## config.mk

```make
export PLATFORM = asap7
export DESIGN_NAME = apb_cmd_master
export DESIGN_NICKNAME = d
export VERILOG_FILES = /design/src/rtl/apb_cmd_pkg.sv /design/src/rtl/apb_cmd_fifo.sv /design/src/rtl/apb_cmd_master.sv
export SDC_FILE = /design/constraint.sdc
export NUM_CORES = 1
export LEC_CHECK = 0
export CORE_MARGIN = 1
export CORE_UTILIZATION = 45
export CORNER = BC
export CTS_BUF_LIST = BUFx8_ASAP7_75t_R
export DETAILED_ROUTE_END_ITERATION = 12
export DONT_BUFFER_PORTS = 1
export RECOVER_POWER = 100
export REMOVE_ABC_BUFFERS = 1
export SLEW_MARGIN = 20
export SYNTH_ARGS = -nofsm -noshare
export SYNTH_HDL_FRONTEND = slang
export SYNTH_SLANG_ARGS = --single-unit
export TNS_END_PERCENT = 50
```

## constraint.sdc

```tcl
# times in ps, capacitances in fF
create_clock -name clk -period 760 [get_ports clk]
set_input_delay 76 -clock clk [delete_from_list [all_inputs] [get_ports clk]]
set_output_delay 76 -clock clk [all_outputs]
set_load 2 [all_outputs]
```

## src/rtl/apb_cmd_pkg.sv

```systemverilog
// ----------------------------------------------------------------------------
// apb_cmd_pkg
// Shared types for the APB command initiator (apb_cmd_master).
//   - FSM state encoding (IDLE / SETUP / ACCESS) as fixed 2-bit constants so
//     the encoding stays stable for older tools and waveform decoders.
//   - cmd_t : queued command {write, addr, wdata} at the default bus widths.
//   - rsp_t : returned response {rdata, err, timeout} at the default bus widths.
// The top module rebuilds the same record shapes at its own parameter widths.
// The command FIFO uses cmd_t as its default item type.
// ----------------------------------------------------------------------------
package apb_cmd_pkg;

    localparam int unsigned CMD_ADDR_W = 32;
    localparam int unsigned CMD_DATA_W = 32;

    typedef logic [1:0] state_t;

    localparam state_t ST_IDLE   = 2'd0;
    localparam state_t ST_SETUP  = 2'd1;
    localparam state_t ST_ACCESS = 2'd2;

    typedef struct packed {
        logic                  write;
        logic [CMD_ADDR_W-1:0] addr;
        logic [CMD_DATA_W-1:0] wdata;
    } cmd_t;

    typedef struct packed {
        logic [CMD_DATA_W-1:0] rdata;
        logic                  err;
        logic                  timeout;
    } rsp_t;

endpackage

```

## src/rtl/apb_cmd_fifo.sv

```systemverilog
// ----------------------------------------------------------------------------
// apb_cmd_fifo
// Synchronous FIFO holding queued APB commands.
// Parameters:
//   item_t : stored record type (default apb_cmd_pkg::cmd_t)
//   DEPTH  : number of entries, power of two, >= 2
// Ports:
//   clk   in  clock
//   reset in  asynchronous active-high reset; clears the FIFO to empty
//   push  in  write din; ignored when full (even if pop is high)
//   din   in  entry to store
//   pop   in  drop the head entry; ignored when empty
//   dout  out current head entry (valid when !empty)
//   full  out no free entry
//   empty out no stored entry
// ----------------------------------------------------------------------------
module apb_cmd_fifo
    import apb_cmd_pkg::*;
#(
    parameter type         item_t = cmd_t,
    parameter int unsigned DEPTH  = 4
) (
    input  logic  clk,
    input  logic  reset,
    input  logic  push,
    input  item_t din,
    input  logic  pop,
    output item_t dout,
    output logic  full,
    output logic  empty
);

    localparam int unsigned PTR_W = $clog2(DEPTH);

    item_t            mem_r [DEPTH];
    // Pointers carry one extra wrap bit to tell full from empty.
    logic [PTR_W:0]   wr_ptr_r;
    logic [PTR_W:0]   rd_ptr_r;
    logic             do_push_s;
    logic             do_pop_s;

    assign empty     = (wr_ptr_r == rd_ptr_r);
    assign full      = (wr_ptr_r[PTR_W] != rd_ptr_r[PTR_W]) &&
                       (wr_ptr_r[PTR_W-1:0] == rd_ptr_r[PTR_W-1:0]);
    assign do_push_s = push && !full;
    assign do_pop_s  = pop && !empty;
    assign dout      = mem_r[rd_ptr_r[PTR_W-1:0]];

    // Entry storage: write the slot addressed by the write pointer.
    always_ff @(posedge clk or posedge reset) begin
        if (reset) begin
            for (int i = 0; i < int'(DEPTH); i++) begin
                mem_r[i] <= '0;
            end
        end else if (do_push_s) begin
            mem_r[wr_ptr_r[PTR_W-1:0]] <= din;
        end
    end

    // Pointer update for accepted pushes and pops.
    always_ff @(posedge clk or posedge reset) begin
        if (reset) begin
            wr_ptr_r <= '0;
            rd_ptr_r <= '0;
        end else begin
            if (do_push_s) begin
                wr_ptr_r <= wr_ptr_r + {{PTR_W{1'b0}}, 1'b1};
            end
            if (do_pop_s) begin
                rd_ptr_r <= rd_ptr_r + {{PTR_W{1'b0}}, 1'b1};
            end
        end
    end

endmodule

```

## src/rtl/apb_cmd_master.sv

```systemverilog
// ----------------------------------------------------------------------------
// apb_cmd_master
// APB initiator: takes read/write commands on a valid/ready stream, queues them
// in apb_cmd_fifo, runs one APB transfer at a time (SETUP, ACCESS with PREADY
// wait states, PSLVERR) and returns one response per command on a valid/ready
// stream. The response slot holds a single entry; a new transfer only starts
// when that slot is free or being drained in the same cycle.
//
// Build option: define APB_CMD_TIMEOUT_EN to abort an ACCESS phase after
// TIMEOUT cycles of PREADY=0 (response err=1, timeout=1, rdata=0). Without
// it ACCESS waits indefinitely and rsp_timeout stays 0.
//
// Ports:
//   clk, reset                    clock (also PCLK), async active-high reset
//   cmd_valid/cmd_ready           command handshake
//   cmd_write/cmd_addr/cmd_wdata  command payload
//   rsp_valid/rsp_ready           response handshake
//   rsp_rdata/rsp_err/rsp_timeout response payload
//   PSEL/PENABLE/PWRITE/PADDR/PWDATA   APB requester outputs (registered)
//   PRDATA/PREADY/PSLVERR              APB completer inputs
// ----------------------------------------------------------------------------
module apb_cmd_master
    import apb_cmd_pkg::*;
#(
    parameter int unsigned ADDR_W     = 32,
    parameter int unsigned DATA_W     = 32,
    parameter int unsigned FIFO_DEPTH = 4,
    parameter int unsigned TIMEOUT    = 16
) (
    input  logic              clk,
    input  logic              reset,
    input  logic              cmd_valid,
    output logic              cmd_ready,
    input  logic              cmd_write,
    input  logic [ADDR_W-1:0] cmd_addr,
    input  logic [DATA_W-1:0] cmd_wdata,
    output logic              rsp_valid,
    input  logic              rsp_ready,
    output logic [DATA_W-1:0] rsp_rdata,
    output logic              rsp_err,
    output logic              rsp_timeout,
    output logic              PSEL,
    output logic              PENABLE,
    output logic              PWRITE,
    output logic [ADDR_W-1:0] PADDR,
    output logic [DATA_W-1:0] PWDATA,
    input  logic [DATA_W-1:0] PRDATA,
    input  logic              PREADY,
    input  logic              PSLVERR
);

    // Same record shape as apb_cmd_pkg::cmd_t, at this instance's widths.
    typedef struct packed {
        logic              write;
        logic [ADDR_W-1:0] addr;
        logic [DATA_W-1:0] wdata;
    } cmd_item_t;

    cmd_item_t         push_item_s;
    cmd_item_t         head_item_s;
    logic              fifo_full_s;
    logic              fifo_empty_s;
    logic              push_s;
    logic              start_s;
    logic              complete_s;
    logic              abort_s;

    state_t            state_r;
    logic              run_r;
    logic              psel_r;
    logic              penable_r;
    logic              pwrite_r;
    logic [ADDR_W-1:0] paddr_r;
    logic [DATA_W-1:0] pwdata_r;
    logic              rsp_valid_r;
    logic [DATA_W-1:0] rsp_rdata_r;
    logic              rsp_err_r;
    logic              rsp_timeout_r;

    // cmd_ready stays low while reset is held and rises on the first clock after release.
    assign cmd_ready   = run_r && !fifo_full_s;
    assign push_s      = cmd_valid && cmd_ready;
    assign push_item_s = '{write: cmd_write, addr: cmd_addr, wdata: cmd_wdata};

    // Start needs a queued command and a response slot that is empty or draining now.
    assign start_s    = (state_r == ST_IDLE) && !fifo_empty_s && (!rsp_valid_r || rsp_ready);
    assign complete_s = (state_r == ST_ACCESS) && PREADY;

    apb_cmd_fifo #(
        .item_t (cmd_item_t),
        .DEPTH  (FIFO_DEPTH)
    ) u_fifo (
        .clk   (clk),
        .reset (reset),
        .push  (push_s),
        .din   (push_item_s),
        .pop   (start_s),
        .dout  (head_item_s),
        .full  (fifo_full_s),
        .empty (fifo_empty_s)
    );

`ifdef APB_CMD_TIMEOUT_EN
    localparam int unsigned TMO_W = $clog2(TIMEOUT + 1);

    logic [TMO_W-1:0] tmo_cnt_r;

    // PREADY=1 in the limit cycle takes priority, so abort only when PREADY is low.
    assign abort_s = (state_r == ST_ACCESS) && !PREADY &&
                     (tmo_cnt_r == TMO_W'(TIMEOUT - 1));

    // Wait-state counter: cleared in SETUP, counts ACCESS cycles with PREADY low.
    always_ff @(posedge clk or posedge reset) begin
        if (reset) begin
            tmo_cnt_r <= '0;
        end else if (state_r == ST_SETUP) begin
            tmo_cnt_r <= '0;
        end else if ((state_r == ST_ACCESS) && !PREADY && !abort_s) begin
            tmo_cnt_r <= tmo_cnt_r + TMO_W'(1);
        end
    end
`else
    assign abort_s = 1'b0;
`endif

    // Release flag: enables cmd_ready one clock after reset deasserts.
    always_ff @(posedge clk or posedge reset) begin
        if (reset) begin
            run_r <= 1'b0;
        end else begin
            run_r <= 1'b1;
        end
    end

    // Transfer FSM and the registered APB outputs it drives.
    always_ff @(posedge clk or posedge reset) begin
        if (reset) begin
            state_r   <= ST_IDLE;
            psel_r    <= 1'b0;
            penable_r <= 1'b0;
            pwrite_r  <= 1'b0;
            paddr_r   <= '0;
            pwdata_r  <= '0;
        end else begin
            case (state_r)
                ST_IDLE: begin
                    // Address/control/data keep their last values while idle.
                    if (start_s) begin
                        state_r   <= ST_SETUP;
                        psel_r    <= 1'b1;
                        penable_r <= 1'b0;
                        pwrite_r  <= head_item_s.write;
                        paddr_r   <= head_item_s.addr;
                        pwdata_r  <= head_item_s.wdata;
                    end
                end
                ST_SETUP: begin
                    state_r   <= ST_ACCESS;
                    penable_r <= 1'b1;
                end
                ST_ACCESS: begin
                    if (complete_s || abort_s) begin
                        state_r   <= ST_IDLE;
                        psel_r    <= 1'b0;
                        penable_r <= 1'b0;
                    end
                end
                default: begin
                    state_r   <= ST_IDLE;
                    psel_r    <= 1'b0;
                    penable_r <= 1'b0;
                end
            endcase
        end
    end

    // Single-entry response slot: loaded at transfer end, cleared when consumed.
    always_ff @(posedge clk or posedge reset) begin
        if (reset) begin
            rsp_valid_r   <= 1'b0;
            rsp_rdata_r   <= '0;
            rsp_err_r     <= 1'b0;
            rsp_timeout_r <= 1'b0;
        end else if (complete_s) begin
            rsp_valid_r   <= 1'b1;
            rsp_rdata_r   <= (!pwrite_r && !PSLVERR) ? PRDATA : '0;
            rsp_err_r     <= PSLVERR;
            rsp_timeout_r <= 1'b0;
        end else if (abort_s) begin
            rsp_valid_r   <= 1'b1;
            rsp_rdata_r   <= '0;
            rsp_err_r     <= 1'b1;
            rsp_timeout_r <= 1'b1;
        end else if (rsp_ready) begin
            rsp_valid_r   <= 1'b0;
        end
    end

    assign PSEL        = psel_r;
    assign PENABLE     = penable_r;
    assign PWRITE      = pwrite_r;
    assign PADDR       = paddr_r;
    assign PWDATA      = pwdata_r;
    assign rsp_valid   = rsp_valid_r;
    assign rsp_rdata   = rsp_rdata_r;
    assign rsp_err     = rsp_err_r;
    assign rsp_timeout = rsp_timeout_r;

endmodule

```

Word level (Yosys, flattened, before mapping). Index checks and enable logic that the tools add are counted.

Eq/ne operators: 7. $lt $le $gt $ge: 3. Bitwise operators: 3. Add/subtract/negate cells: 2. Multiplexer cells: 19. Reductions and logical operators: 21.

Operator list (number): $bwmux W260 (1); $mux W65 (3); $bmux W65 S2 (1); $demux W65 S2 (1); $mux W32 (2); $logic_and A1 B1 Y1 (10); $add A3 B1 Y3 const B (2); $ge A3 B3 Y1 const B (2); $mux W1 (6); $not A2 Y3 (2); $pmux W1 S3 (2); $pmux W2 S3 (1); $logic_not A1 Y1 (5); $mux W2 (2); $reduce_and A2 Y1 (2); $eq A3 B3 Y1 (1); $lt A3 B1 Y1 const B (1); $reduce_and A3 Y1 (1); $eq A2 B1 Y1 const B (1); $eq A2 B2 Y1 (1); $eq A2 B2 Y1 const B (1); $logic_not A2 Y1 (1); $ne A2 B1 Y1 const B (1); $ne A2 B2 Y1 const B (1); other kinds (4) (4).

Flip-flop bits (word level): 371. Input bits: 103. Word-level logic and storage cells: 80. Output and inout bits: 103.

Logic depth before layout (Yosys ltp). Gate-level depths: netlist (run 1).

Depth after elaboration: 6. Gate-level depth with buffers: 8. Depth with buffers taken out: 6.

By module. A second synthesis (run 1) with hierarchy kept.

Cells, all modules: 1965. Area total of the unflattened synthesis: 276.860 um2.

Modules (own cells, without submodules): apb_cmd_fifo (area an instance 207.109 um2, instances 1, seq. area each 100.835 um2, cells each 1475); apb_cmd_master (area an instance 69.751 um2, instances 1, seq. area each 39.045 um2, cells each 490).

Worst setup path after synthesis (run 1). OpenSTA, ideal clock, no wires.

Kind: flip-flop to output port. Start point: reg u_fifo.wr_ptr_r[0]. End point: out cmd_ready. Path slack: 537.9 ps. Cell stages (with the launch flop): 5. Path buffers: 2. Data arrival time: 146.1 ps. Cells stage by stage: DFFASRHQNx1 XOR2x2 OA31x2 BUFx3 BUFx3.

Cells in the longest elaborated chain, start to end: 4.

RTL lines: start: declaration (line apb_cmd_fifo.sv:37) `logic [PTR_W:0] wr_ptr_r;`; start signal: assignment (line apb_cmd_fifo.sv:67) `wr_ptr_r <= wr_ptr_r + {{PTR_W{1'b0}}, 1'b1};`; $eq A2 B2 Y1 (line apb_cmd_fifo.sv:44) `(wr_ptr_r[PTR_W-1:0] == rd_ptr_r[PTR_W-1:0]);`; $logic_and A1 B1 Y1 (line apb_cmd_fifo.sv:43) `assign full = (wr_ptr_r[PTR_W] != rd_ptr_r[PTR_W]) &&`; $logic_not A1 Y1 (line apb_cmd_master.sv:81) `assign cmd_ready = run_r && !fifo_full_s;`; $logic_and A1 B1 Y1 (line apb_cmd_master.sv:81); end: declaration (line apb_cmd_master.sv:33) `output logic cmd_ready,`.

Every way passes these cells.

Final worst setup path (run 1).
Start point: reg u_fifo.wr_ptr_r[0]. End point: reg u_fifo.wr_ptr_r[2].

Cells in the longest elaborated chain, start to end: 6. Elaborated cells between the ends (all ways): 7. Those cells by class: add/sub (1); eq/ne (1); reduce/logical (5).

RTL lines: $eq A2 B2 Y1 (line apb_cmd_fifo.sv:44); $logic_and A1 B1 Y1 (line apb_cmd_fifo.sv:43); $logic_not A1 Y1 (line apb_cmd_fifo.sv:45, apb_cmd_master.sv:81); $logic_and A1 B1 Y1 (line apb_cmd_master.sv:81); $logic_and A1 B1 Y1 (line apb_cmd_master.sv:82) `assign push_s = cmd_valid && cmd_ready;`; $logic_and A1 B1 Y1 (line apb_cmd_fifo.sv:45) `assign do_push_s = push && !full;`.

Several ways; a longest one is shown, not always the timed one. A chain may end at the register's enable or synchronous reset.

==> run_results.csv, run 1 <==
group,metric,value,unit
status,status,"complete, but fails checks",
status,violations,"capacitance limit, slew limit",
clock_network,clk_latency,66,ps
routing,dr_wl_m3,3010,µm
routing,wl_per_cell,2.68,µm
critical_path,critPathArrivalTime,598,ps
global_routing,grt-ovfl-total,0,
critical_path,cpMostUsedCell,"BUFx12f",
final_layout,n_antenna_cell,0,
timing,slew_headroom,-0.506,
critical_path,worstPathCellList,"INVx1 -> AND4x1 -> NAND2x1 -> BUFx2 -> BUFx12f -> BUFx12f -> XOR2x2",
clock_network,cts-root-buf,"BUFx8",
routing,m2_length,2420,µm
routing,wl_m4,771,µm
placed_design,dp_slack,334,ps
final_layout,area_delta_synth_final,7.61,%
logic_synthesis,yosysWarningCount,1,
timing,rsz0062_at_grt,"no",
logic_synthesis,synth_seq_area_share,0.506,
timing,drv_slew,317,
routing,viasPerCell,7.73,
global_routing,grt_pass1_wl,9650,µm
routing,firstDrtPassIters,4,
clock_network,tritoncts,"built",
critical_path,path_class,"reg2reg",
die,die_x,26.8,µm
min_path,holdCritStartpoint,"cmd_wdata[20]",
global_routing,grt_start_max_net_pins,123,
critical_path,end_kind,"register",
clock_network,path_clk_slew,12,ps
timing,finalCritPeriodShare,0.720,
clock_network,clk_path_buf_depth,3,
logic_synthesis,synth_area,277,µm²
die,num_rows,91,
routing,drtAntennaViolNets,0,
logic_synthesis,synthArstFlopShare,1.00,
logic_synthesis,netlist.area_leader.share,0.506,
critical_path,crit_required,810,ps
die,initial_core_util,0.455,
critical_path,critPathBufInv,4,
timing,setup_viol,0,
timing,hold_slack,11.9,ps
clock_network,clkSinkCount,369,
timing,fin_crit,548,ps
logic_synthesis,synth-seq-cells,369,
placed_design,port_buffers,0,
logic_synthesis,ys_top_cells_by_area,"DFFASRHQNx1, AOI21x1, AND3x1",
logic_synthesis,synth_top_area_cell,"DFFASRHQNx1",
routing,drt-initial-drc-count,315,
die,die_area,718,µm²
logic_synthesis,synthCells,1916,
timing,worst_pin_slew,482,ps
power_and_ir_drop,p_leak,142,nW
die,core,608,µm²
min_path,hold_path.class,"in2reg",
logic_synthesis,syn_area_per_cell,0.144,µm²
critical_path,crit_family,"simple AND/OR/NAND/NOR gates",
clock_network,htree_levels,2,
die,fp.dieH,26.8,µm
placed_design,gp_congestion,0.537,
flow_run,max_cap_viol_count,4,
final_layout,fin_nets,2295,
power_and_ir_drop,power_density,13600,nW/µm²
critical_path,worstPathMaxFanout,66,
power_and_ir_drop,vdd_drop_max,5670,µV
timing,finalHoldViolCount,0,
critical_path,critical_path.reg2reg.startpoint,"u_fifo.wr_ptr_r[0]$_DFFE_PP0P_",
clock_network,cts_resized,0,
routing,routed_wirelength,6440,µm
global_routing,grt_pass1_vias,16590,
die,pin_count,206,
clock_network,cts_buffers,45,
global_routing,track_usage,0.107,
timing,timing.final.ws_setup,212,ps
critical_path,crit_slowest_cell,"AND4x1",
logic_synthesis,synth.distinct_cells,26,
critical_path,crit_path_start,"u_fifo.wr_ptr_r[0]$_DFFE_PP0P_",
logic_synthesis,ys.flop_type,"DFFASRHQNx1",
timing,fmax,1830,MHz
logic_synthesis,yosysMostFrequentCell,"DFFASRHQNx1",
placed_design,dpl.hpwl,3570,µm
logic_synthesis,synthTopCellsByCount,"DFFASRHQNx1, INVx1, AND3x1, AOI21x1, AO21x1",
final_layout,drive_gt1_frac,0.220,
routing,drc,0,
timing,fin_skew,4.61,ps
critical_path,critical_path.max_stage_delay,196,ps
routing,vias,18558,
critical_path,critPathLaunchType,"register",
per-layer routing:
metal	vias to the layer above	part of all wire	GRT usage
M1	6487	-	-
M2	10728	0.38	0.254
M3	1183	0.47	0.212
M4	160	0.12	0.0353
M5	0	0.037	0.0244
M6	0	0	0
M7	-	0	0
per-stage QoR:
stage	cell area (µm²)	power, mW	TNS (ps)	cells	util
global placement	286	3.43	0	2321	0.471
finish	298	4.06	0	2402	0.490
global route	298	4.20	0	2402	0.490
floorplan	279	3.32	-93377	2124	-
CTS	297	4.05	0	2398	0.489
detailed placement	287	3.46	0	2323	0.472
cell families (layout without fill, tap and decap cells):
family | after synthesis | count (layout) | synth area share
buf+inv | 401 | 336 | 0.0867
compound gates | 626 | 626 | 0.240
flops | 369 | 369 | 0.506
xor+xnor | 8 | 8 | 0.00469
simple gates | 510 | 510 | 0.162
other cells | 2 | 371 | 0.000316
final cells by class:
cell class                      count  area, µm²
Sequential cell                   369        140
Clock inverter                     20      0.962
Clock buffer                       55       9.62
Tap cell                          182       5.31
Fill cell                        3186        310
Multi-Input combinational cell   1144        112
Tie cell                          371       16.2
Timing Repair Buffer               21       2.57
Inverter                          240       10.5
where the power goes:
group	switching, mW	internal, mW	total (mW)
clock network	0.265	0.332	0.597
registers	0.219	1.29	1.51
logic	1.02	0.930	1.95
total	1.51	2.55	4.06
timing repair:
action / 4_1_cts / 5_1_grt
endpoints found under the hold margin: 0 / 1
setup buffers: 0 / 0
hold buffers: 0 / 1
state kept, by name, indices dropped and copies added (netlist names):
signal	flops
run_r	1
rsp_valid	1
u_fifo.mem_r	260
PSEL	1
PWDATA	32
u_fifo.wr_ptr_r	3
rsp_err	1
rsp_rdata	32
u_fifo.rd_ptr_r	3
PWRITE	1
PADDR	32
state_r	2
final timing paths:
check | end | slack [ps] | depth (start not counted)
max in group asynchronous | u_fifo.mem_r[93]$_DFFE_PP0P_ | 379 | 2
min in group asynchronous | PWDATA[11]$_DFFE_PP0P_ | 110 | 1
hold reg to reg | u_fifo.mem_r[98]$_DFFE_PP0P_ | 39 | 1
hold / removal | u_fifo.mem_r[20]$_DFFE_PP0P_ | 12 | 1
setup reg to reg | u_fifo.wr_ptr_r[2]$_DFFE_PP0P_ | 212 | 7
setup / recovery | u_fifo.wr_ptr_r[2]$_DFFE_PP0P_ | 212 | 7
cells in the final DEF (no fill, tap or decap), drive strengths merged:
cell type    n
NOR2         2
TIEHI      370
TIELO        1
AO21       165
INV        260
XOR2         4
AND4         4
AND2        68
OAI21       66
BUF         76
AOI21      196
AND3       232
DFFASRHQN  369
XNOR2        4
OA211       66
OA31         1
NAND2       71
OR2        130
OA21       132
OR3          3
Note: power is estimated with default switching activity, not from simulation.
==> inputs of run 2 (changes only) <==
clock period = 570 ps   (was 760 ps; I/O delays follow)
==> run_results.csv, run 2 (synthesis gave the netlist of run 1 again) <==
group,metric,value,unit
final_layout,layout_common_cells,"TIEHIx1, DFFASRHQNx1, INVx1",
timing,drv_slew,146,
routing,wl_per_cell,2.70,µm
final_layout,drive_gt1_frac,0.256,
critical_path,path_class,"reg2reg",
timing,finalHoldViolCount,0,
placed_design,dpl.hpwl,3510,µm
status,status,"complete, but fails checks",
critical_path,critPathArrivalTime,515,ps
global_routing,grt-ovfl-total,0,
critical_path,crit_slowest_cell,"NAND2x1",
timing,fin_crit,461,ps
global_routing,grt_pass1_wl,10100,µm
power_and_ir_drop,power_density,17900,nW/µm²
timing,worst_pin_slew,510,ps
power_and_ir_drop,combPwrFrac,0.481,
final_layout,area_delta_synth_final,10.4,%
final_layout,fill_cells,3153,
global_routing,track_usage,0.112,
global_routing,grt_pass1_vias,17242,
die,die_area,718,µm²
routing,routed_wirelength,6760,µm
timing,setup_viol,0,
placed_design,gp_congestion,0.538,
die,initial_core_util,0.455,
routing,m2_length,2500,µm
power_and_ir_drop,p_seq_frac,0.368,
timing,rsz0062_at_grt,"no",
critical_path,critical_path.max_stage_delay,148,ps
power_and_ir_drop,netSwitchingFraction,0.371,
power_and_ir_drop,fin_total_pwr,5.45,mW
clock_network,cts_resized,0,
die,pin_count,206,
clock_network,cts-root-buf,"BUFx8",
clock_network,clk_path_buf_depth,3,
status,violations,"capacitance limit, slew limit",
critical_path,worstPathCellList,"XOR2x2 -> OR3x4 -> NAND2x1 -> BUFx2 -> AOI21x1",
timing,fin_skew,3.96,ps
clock_network,htree_levels,2,
routing,drtAntennaViolNets,0,
clock_network,clk_latency,65,ps
die,fp.dieH,26.8,µm
timing,slew_headroom,-0.595,
flow_run,max_cap_viol_count,2,
clock_network,clkSinkCount,369,
final_layout,layoutNonFillerInstCount,2507,
routing,firstDrtPassIters,4,
power_and_ir_drop,p_leak,147,nW
global_routing,grt_start_max_net_pins,123,
power_and_ir_drop,switchingPower,2.03,mW
placed_design,dp.cells,2324,
placed_design,port_buffers,0,
final_layout,fin_nets,2395,
die,num_rows,91,
final_layout,final_common_cell,"TIEHIx1",
min_path,hold_path.class,"in2reg",
timing,setup_tns,0,ps
routing,dr_wl_m3,3240,µm
timing,fmax,2170,MHz
die,core,608,µm²
final_layout,n_antenna_cell,0,
power_and_ir_drop,pwr-share-clk,0.151,
routing,wl_m4,837,µm
critical_path,critical_path.reg2reg.startpoint,"u_fifo.wr_ptr_r[0]$_DFFE_PP0P_",
die,die_x,26.8,µm
critical_path,critPathLaunchType,"register",
critical_path,end_kind,"register",
timing,hold_slack,4.47,ps
timing,finalCritPeriodShare,0.808,
routing,vias,19246,
routing,drt-initial-drc-count,427,
clock_network,cts_buffers,44,
critical_path,crit_required,625,ps
critical_path,critPathBufInv,1,
min_path,whs_path_depth,2,
critical_path,worstPathMaxFanout,85,
critical_path,r2r-end,"u_fifo.mem_r[112]$_DFFE_PP0P_",
min_path,hold_end,"u_fifo.mem_r[43]$_DFFE_PP0P_",
critical_path,ff2ff_path_depth,5,
final_layout,final_core_util,0.502,
routing,viasPerCell,7.68,
critical_path,worst-r2r-setup-slack,109,ps
min_path,holdCritStartpoint,"cmd_addr[11]",
clock_network,tritoncts,"built",
clock_network,path_clk_slew,12,ps
power_and_ir_drop,intPower,3.43,mW
final_layout,largest_register,"u_fifo.mem_r",
final_layout,largest_register_ffs,260,
critical_path,crit_family,"simple AND/OR/NAND/NOR gates",
power_and_ir_drop,vdd_drop_max,7860,µV
routing,drc,0,
## run 2: cell types whose count changed in the layout (fill, tap and decap cells not counted)
cell / before / now
AND4x1: 3 / 2
AND4x2: 1 / 2
BUFx12f: 2 / 0
BUFx2: 10 / 111
BUFx6f: 1 / 3
BUFx8: 55 / 58
INVx1: 255 / 253
INVx2: 2 / 6
INVx4: 1 / 0
## run 2: repair_timing
action,in CTS,in global routing
hold buffers,100,2
hold endpoints to repair,99,2
setup buffers,0,0
endpoints found under the setup margin,0,0
## run 2: worst register-to-register path, stage delays in order, from the launching register on
cell and delay (ps):
DFFASRHQNx1 56, XOR2x2 32, OR3x4 72, NAND2x1 155
BUFx2 103, AOI21x1 32
## run 2: layer usage
metal / GRT usage / share of wire / vias to the layer above
M7: 0 / 0 / -
M6: 0 / 0 / 0
M5: 0.0193 / 0.027 / 0
M4: 0.0319 / 0.12 / 161
M3: 0.227 / 0.48 / 1301
M2: 0.273 / 0.37 / 11093
M1: - / - / 6691
## run 2: how the worst max path moves through the flow
stage	startpoint	to	slack, ps	cells after the start
after floorplan	u_fifo.rd_ptr_r[1]$_DFFE_PP0P_	PWDATA[0]$_DFFE_PP0P_	-487	4
after global placement	u_fifo.wr_ptr_r[0]$_DFFE_PP0P_	u_fifo.wr_ptr_r[2]$_DFFE_PP0P_	193	4
after detailed placement	u_fifo.wr_ptr_r[0]$_DFFE_PP0P_	u_fifo.wr_ptr_r[2]$_DFFE_PP0P_	189	4
after CTS	u_fifo.wr_ptr_r[0]$_DFFE_PP0P_	u_fifo.wr_ptr_r[2]$_DFFE_PP0P_	186	4
after global routing	u_fifo.wr_ptr_r[0]$_DFFE_PP0P_	u_fifo.mem_r[112]$_DFFE_PP0P_	98	5
final	u_fifo.wr_ptr_r[0]$_DFFE_PP0P_	u_fifo.mem_r[112]$_DFFE_PP0P_	109	5
## run 2: final cells by class
class	instances	area, µm²	share of cell area
clock buffers	58	10.1	0.0332
well taps	182	5.31	0.0174
repair buffers	122	9.70	0.0318
inverters	240	10.5	0.0345
clock inverters	21	1.02	0.00334
multi-input cells	1144	112	0.368
flip-flops and latches	369	140	0.458
tie cells	371	16.2	0.0532
## run 2: through the flow
step / worst slack (ps) / area [µm²]
after CTS: 186 / 306
after global routing: 98.0 / 305
final: 109 / 305
after floorplan: -487 / 279
after global placement: 193 / 287
after detailed placement: 189 / 287
## run 2: power by group through the flow
stage / Sequential, mW / Combinational [mW] / Clock, mW
final: 2.01 / 2.62 / 0.825
after global routing: 2.03 / 2.75 / 0.865
after CTS: 2.00 / 2.61 / 0.833
after detailed placement: 2.03 / 2.58 / 0
after global placement: 2.02 / 2.56 / 0
after floorplan: 2.13 / 2.29 / 0
==> inputs of run 3 (changes only) <==
clock period = 390 ps   (was 570 ps; I/O delays follow)
==> run_results.csv, run 3 (synthesis gave the netlist of run 1 again) <==
group,metric,value,unit
die,initial_core_util,0.455,
die,core,608,µm²
final_layout,drive_gt1_frac,0.308,
final_layout,final_core_util,0.523,
critical_path,ff2ff_path_depth,6,
routing,vias,20011,
routing,routed_wirelength,6760,µm
timing,drv_slew,57,
clock_network,tritoncts,"built",
critical_path,critPathLaunchType,"register",
status,status,"complete, but fails checks",
clock_network,clkSinkCount,369,
final_layout,design_area,318,µm²
routing,drc,0,
clock_network,htree_levels,2,
final_layout,fin_nets,2580,
min_path,holdCritStartpoint,"cmd_addr[17]",
power_and_ir_drop,switchingPower,3.01,mW
critical_path,critPathArrivalTime,397,ps
clock_network,cts_resized,0,
global_routing,grt_pass1_wl,10300,µm
routing,drt-initial-drc-count,430,
placed_design,dpl.hpwl,3820,µm
critical_path,r2r-end,"u_fifo.mem_r[46]$_DFFE_PP0P_",
routing,dr_wl_m3,3320,µm
power_and_ir_drop,combPwrFrac,0.497,
min_path,hold_path.class,"in2reg",
final_layout,largest_register_ffs,260,
critical_path,path_class,"reg2reg",
routing,m2_length,2570,µm
power_and_ir_drop,p_seq_frac,0.365,
critical_path,worst-r2r-setup-slack,52,ps
final_layout,largest_register,"u_fifo.mem_r",
placed_design,place_area,289,µm²
clock_network,cts_buffers,44,
power_and_ir_drop,intPower,5.03,mW
routing,drtAntennaViolNets,0,
timing,fin_crit,338,ps
timing,setup_viol,0,
critical_path,crit_required,449,ps
die,die_x,26.8,µm
timing,fmax,2960,MHz
min_path,whs_path_depth,4,
die,die_area,718,µm²
critical_path,critical_path.reg2reg.startpoint,"u_fifo.wr_ptr_r[0]$_DFFE_PP0P_",
placed_design,gp_congestion,0.549,
global_routing,track_usage,0.113,
final_layout,area_delta_synth_final,14.9,%
status,violations,"capacitance limit, slew limit",
critical_path,crit_path_start,"u_fifo.wr_ptr_r[0]$_DFFE_PP0P_",
clock_network,cts-root-buf,"BUFx8",
critical_path,worstPathMaxFanout,83,
power_and_ir_drop,power_density,25300,nW/µm²
timing,worst_pin_slew,419,ps
global_routing,grt_start_max_net_pins,144,
power_and_ir_drop,pwr-share-clk,0.139,
die,fp.dieH,26.8,µm
routing,top_layer,"M5",
routing,viasPerCell,7.45,
timing,finalHoldViolCount,0,
final_layout,n_antenna_cell,0,
die,num_rows,91,
timing,fin_skew,5.71,ps
final_layout,layout_common_cells,"TIEHIx1, DFFASRHQNx1, BUFx2",
power_and_ir_drop,p_leak,155,nW
clock_network,path_clk_slew,13,ps
power_and_ir_drop,vdd_drop_max,10500,µV
timing,finalCritPeriodShare,0.867,
routing,wl_m4,716,µm
flow_run,max_cap_viol_count,1,
critical_path,end_kind,"register",
routing,wl_per_cell,2.52,µm
routing,firstDrtPassIters,4,
timing,slew_headroom,-0.310,
global_routing,grt_pass1_vias,18252,
timing,rsz0062_at_grt,"no",
final_layout,final_common_cell,"TIEHIx1",
placed_design,port_buffers,0,
global_routing,grt-ovfl-total,0,
die,pin_count,206,
power_and_ir_drop,fin_total_pwr,8.04,mW
min_path,hold_end,"u_fifo.mem_r[244]$_DFFE_PP0P_",
clock_network,clk_path_buf_depth,3,
clock_network,clk_latency,66,ps
power_and_ir_drop,netSwitchingFraction,0.375,
==> run 3: cell type report <==
type / instances / area, µm²
clock buffer: 51 / 8.92
inverter: 240 / 10.5
tie: 371 / 16.2
multi-input combinational: 1144 / 113
timing repair buffer: 307 / 23.2
tap: 182 / 5.31
clock inverter: 23 / 1.05
fill: 3213 / 290
sequential: 369 / 140
==> run 3: critical path, stage by stage, from the launching register on <==
cell and delay (ps):
DFFASRHQNx1 57, XOR2x2 31, OR3x4 50, BUFx2 90, AO21x1 44, OA21x2 14
BUFx2 13
==> run 3: worst max-delay path by stage <==
stage,cells after the start,slack (ps),endpoint
after global routing,6,47,u_fifo.mem_r[9]$_DFFE_PP0P_
after detailed placement,5,107,u_fifo.wr_ptr_r[2]$_DFFE_PP0P_
after CTS,6,99,u_fifo.mem_r[19]$_DFFE_PP0P_
final,6,52,u_fifo.mem_r[46]$_DFFE_PP0P_
after floorplan,4,-667,PWDATA[0]$_DFFE_PP0P_
after global placement,5,108,u_fifo.wr_ptr_r[2]$_DFFE_PP0P_
==> run 3: power by group through the flow <==
stage | Sequential [mW] | Combinational (mW) | Clock (mW)
finish | 2.93 | 3.99 | 1.12
global route | 2.97 | 4.18 | 1.17
CTS | 2.93 | 3.99 | 1.13
detailed placement | 2.96 | 3.78 | 0
global placement | 2.95 | 3.75 | 0
floorplan | 3.09 | 3.12 | 0
==> run 3: timing repair <==
item / 4_1_cts / 5_1_grt
hold buffers: 266 / 1
setup buffers: 0 / 0
endpoints found under the hold margin: 196 / 2
==> run 3: per-stage QoR <==
step / setup WS (ps) / TNS [ps] / hold WS (ps) / instances
after floorplan: -667 / -339786 / 34.7 / 2124
after global placement: 108 / 0 / 35.3 / 2346
after detailed placement: 107 / 0 / 35.6 / 2346
after CTS: 99.4 / 0 / 0.270 / 2686
after global routing: 47.4 / 0 / 0.789 / 2687
final: 51.9 / 0 / 4.47 / 2687
==> run 3: metal layers <==
layer	up-vias	GRT usage
M7	-	0
M4	146	0.0250
M6	0	0
M1	7056	-
M2	11542	0.276
M5	0	0.0180
M3	1267	0.234
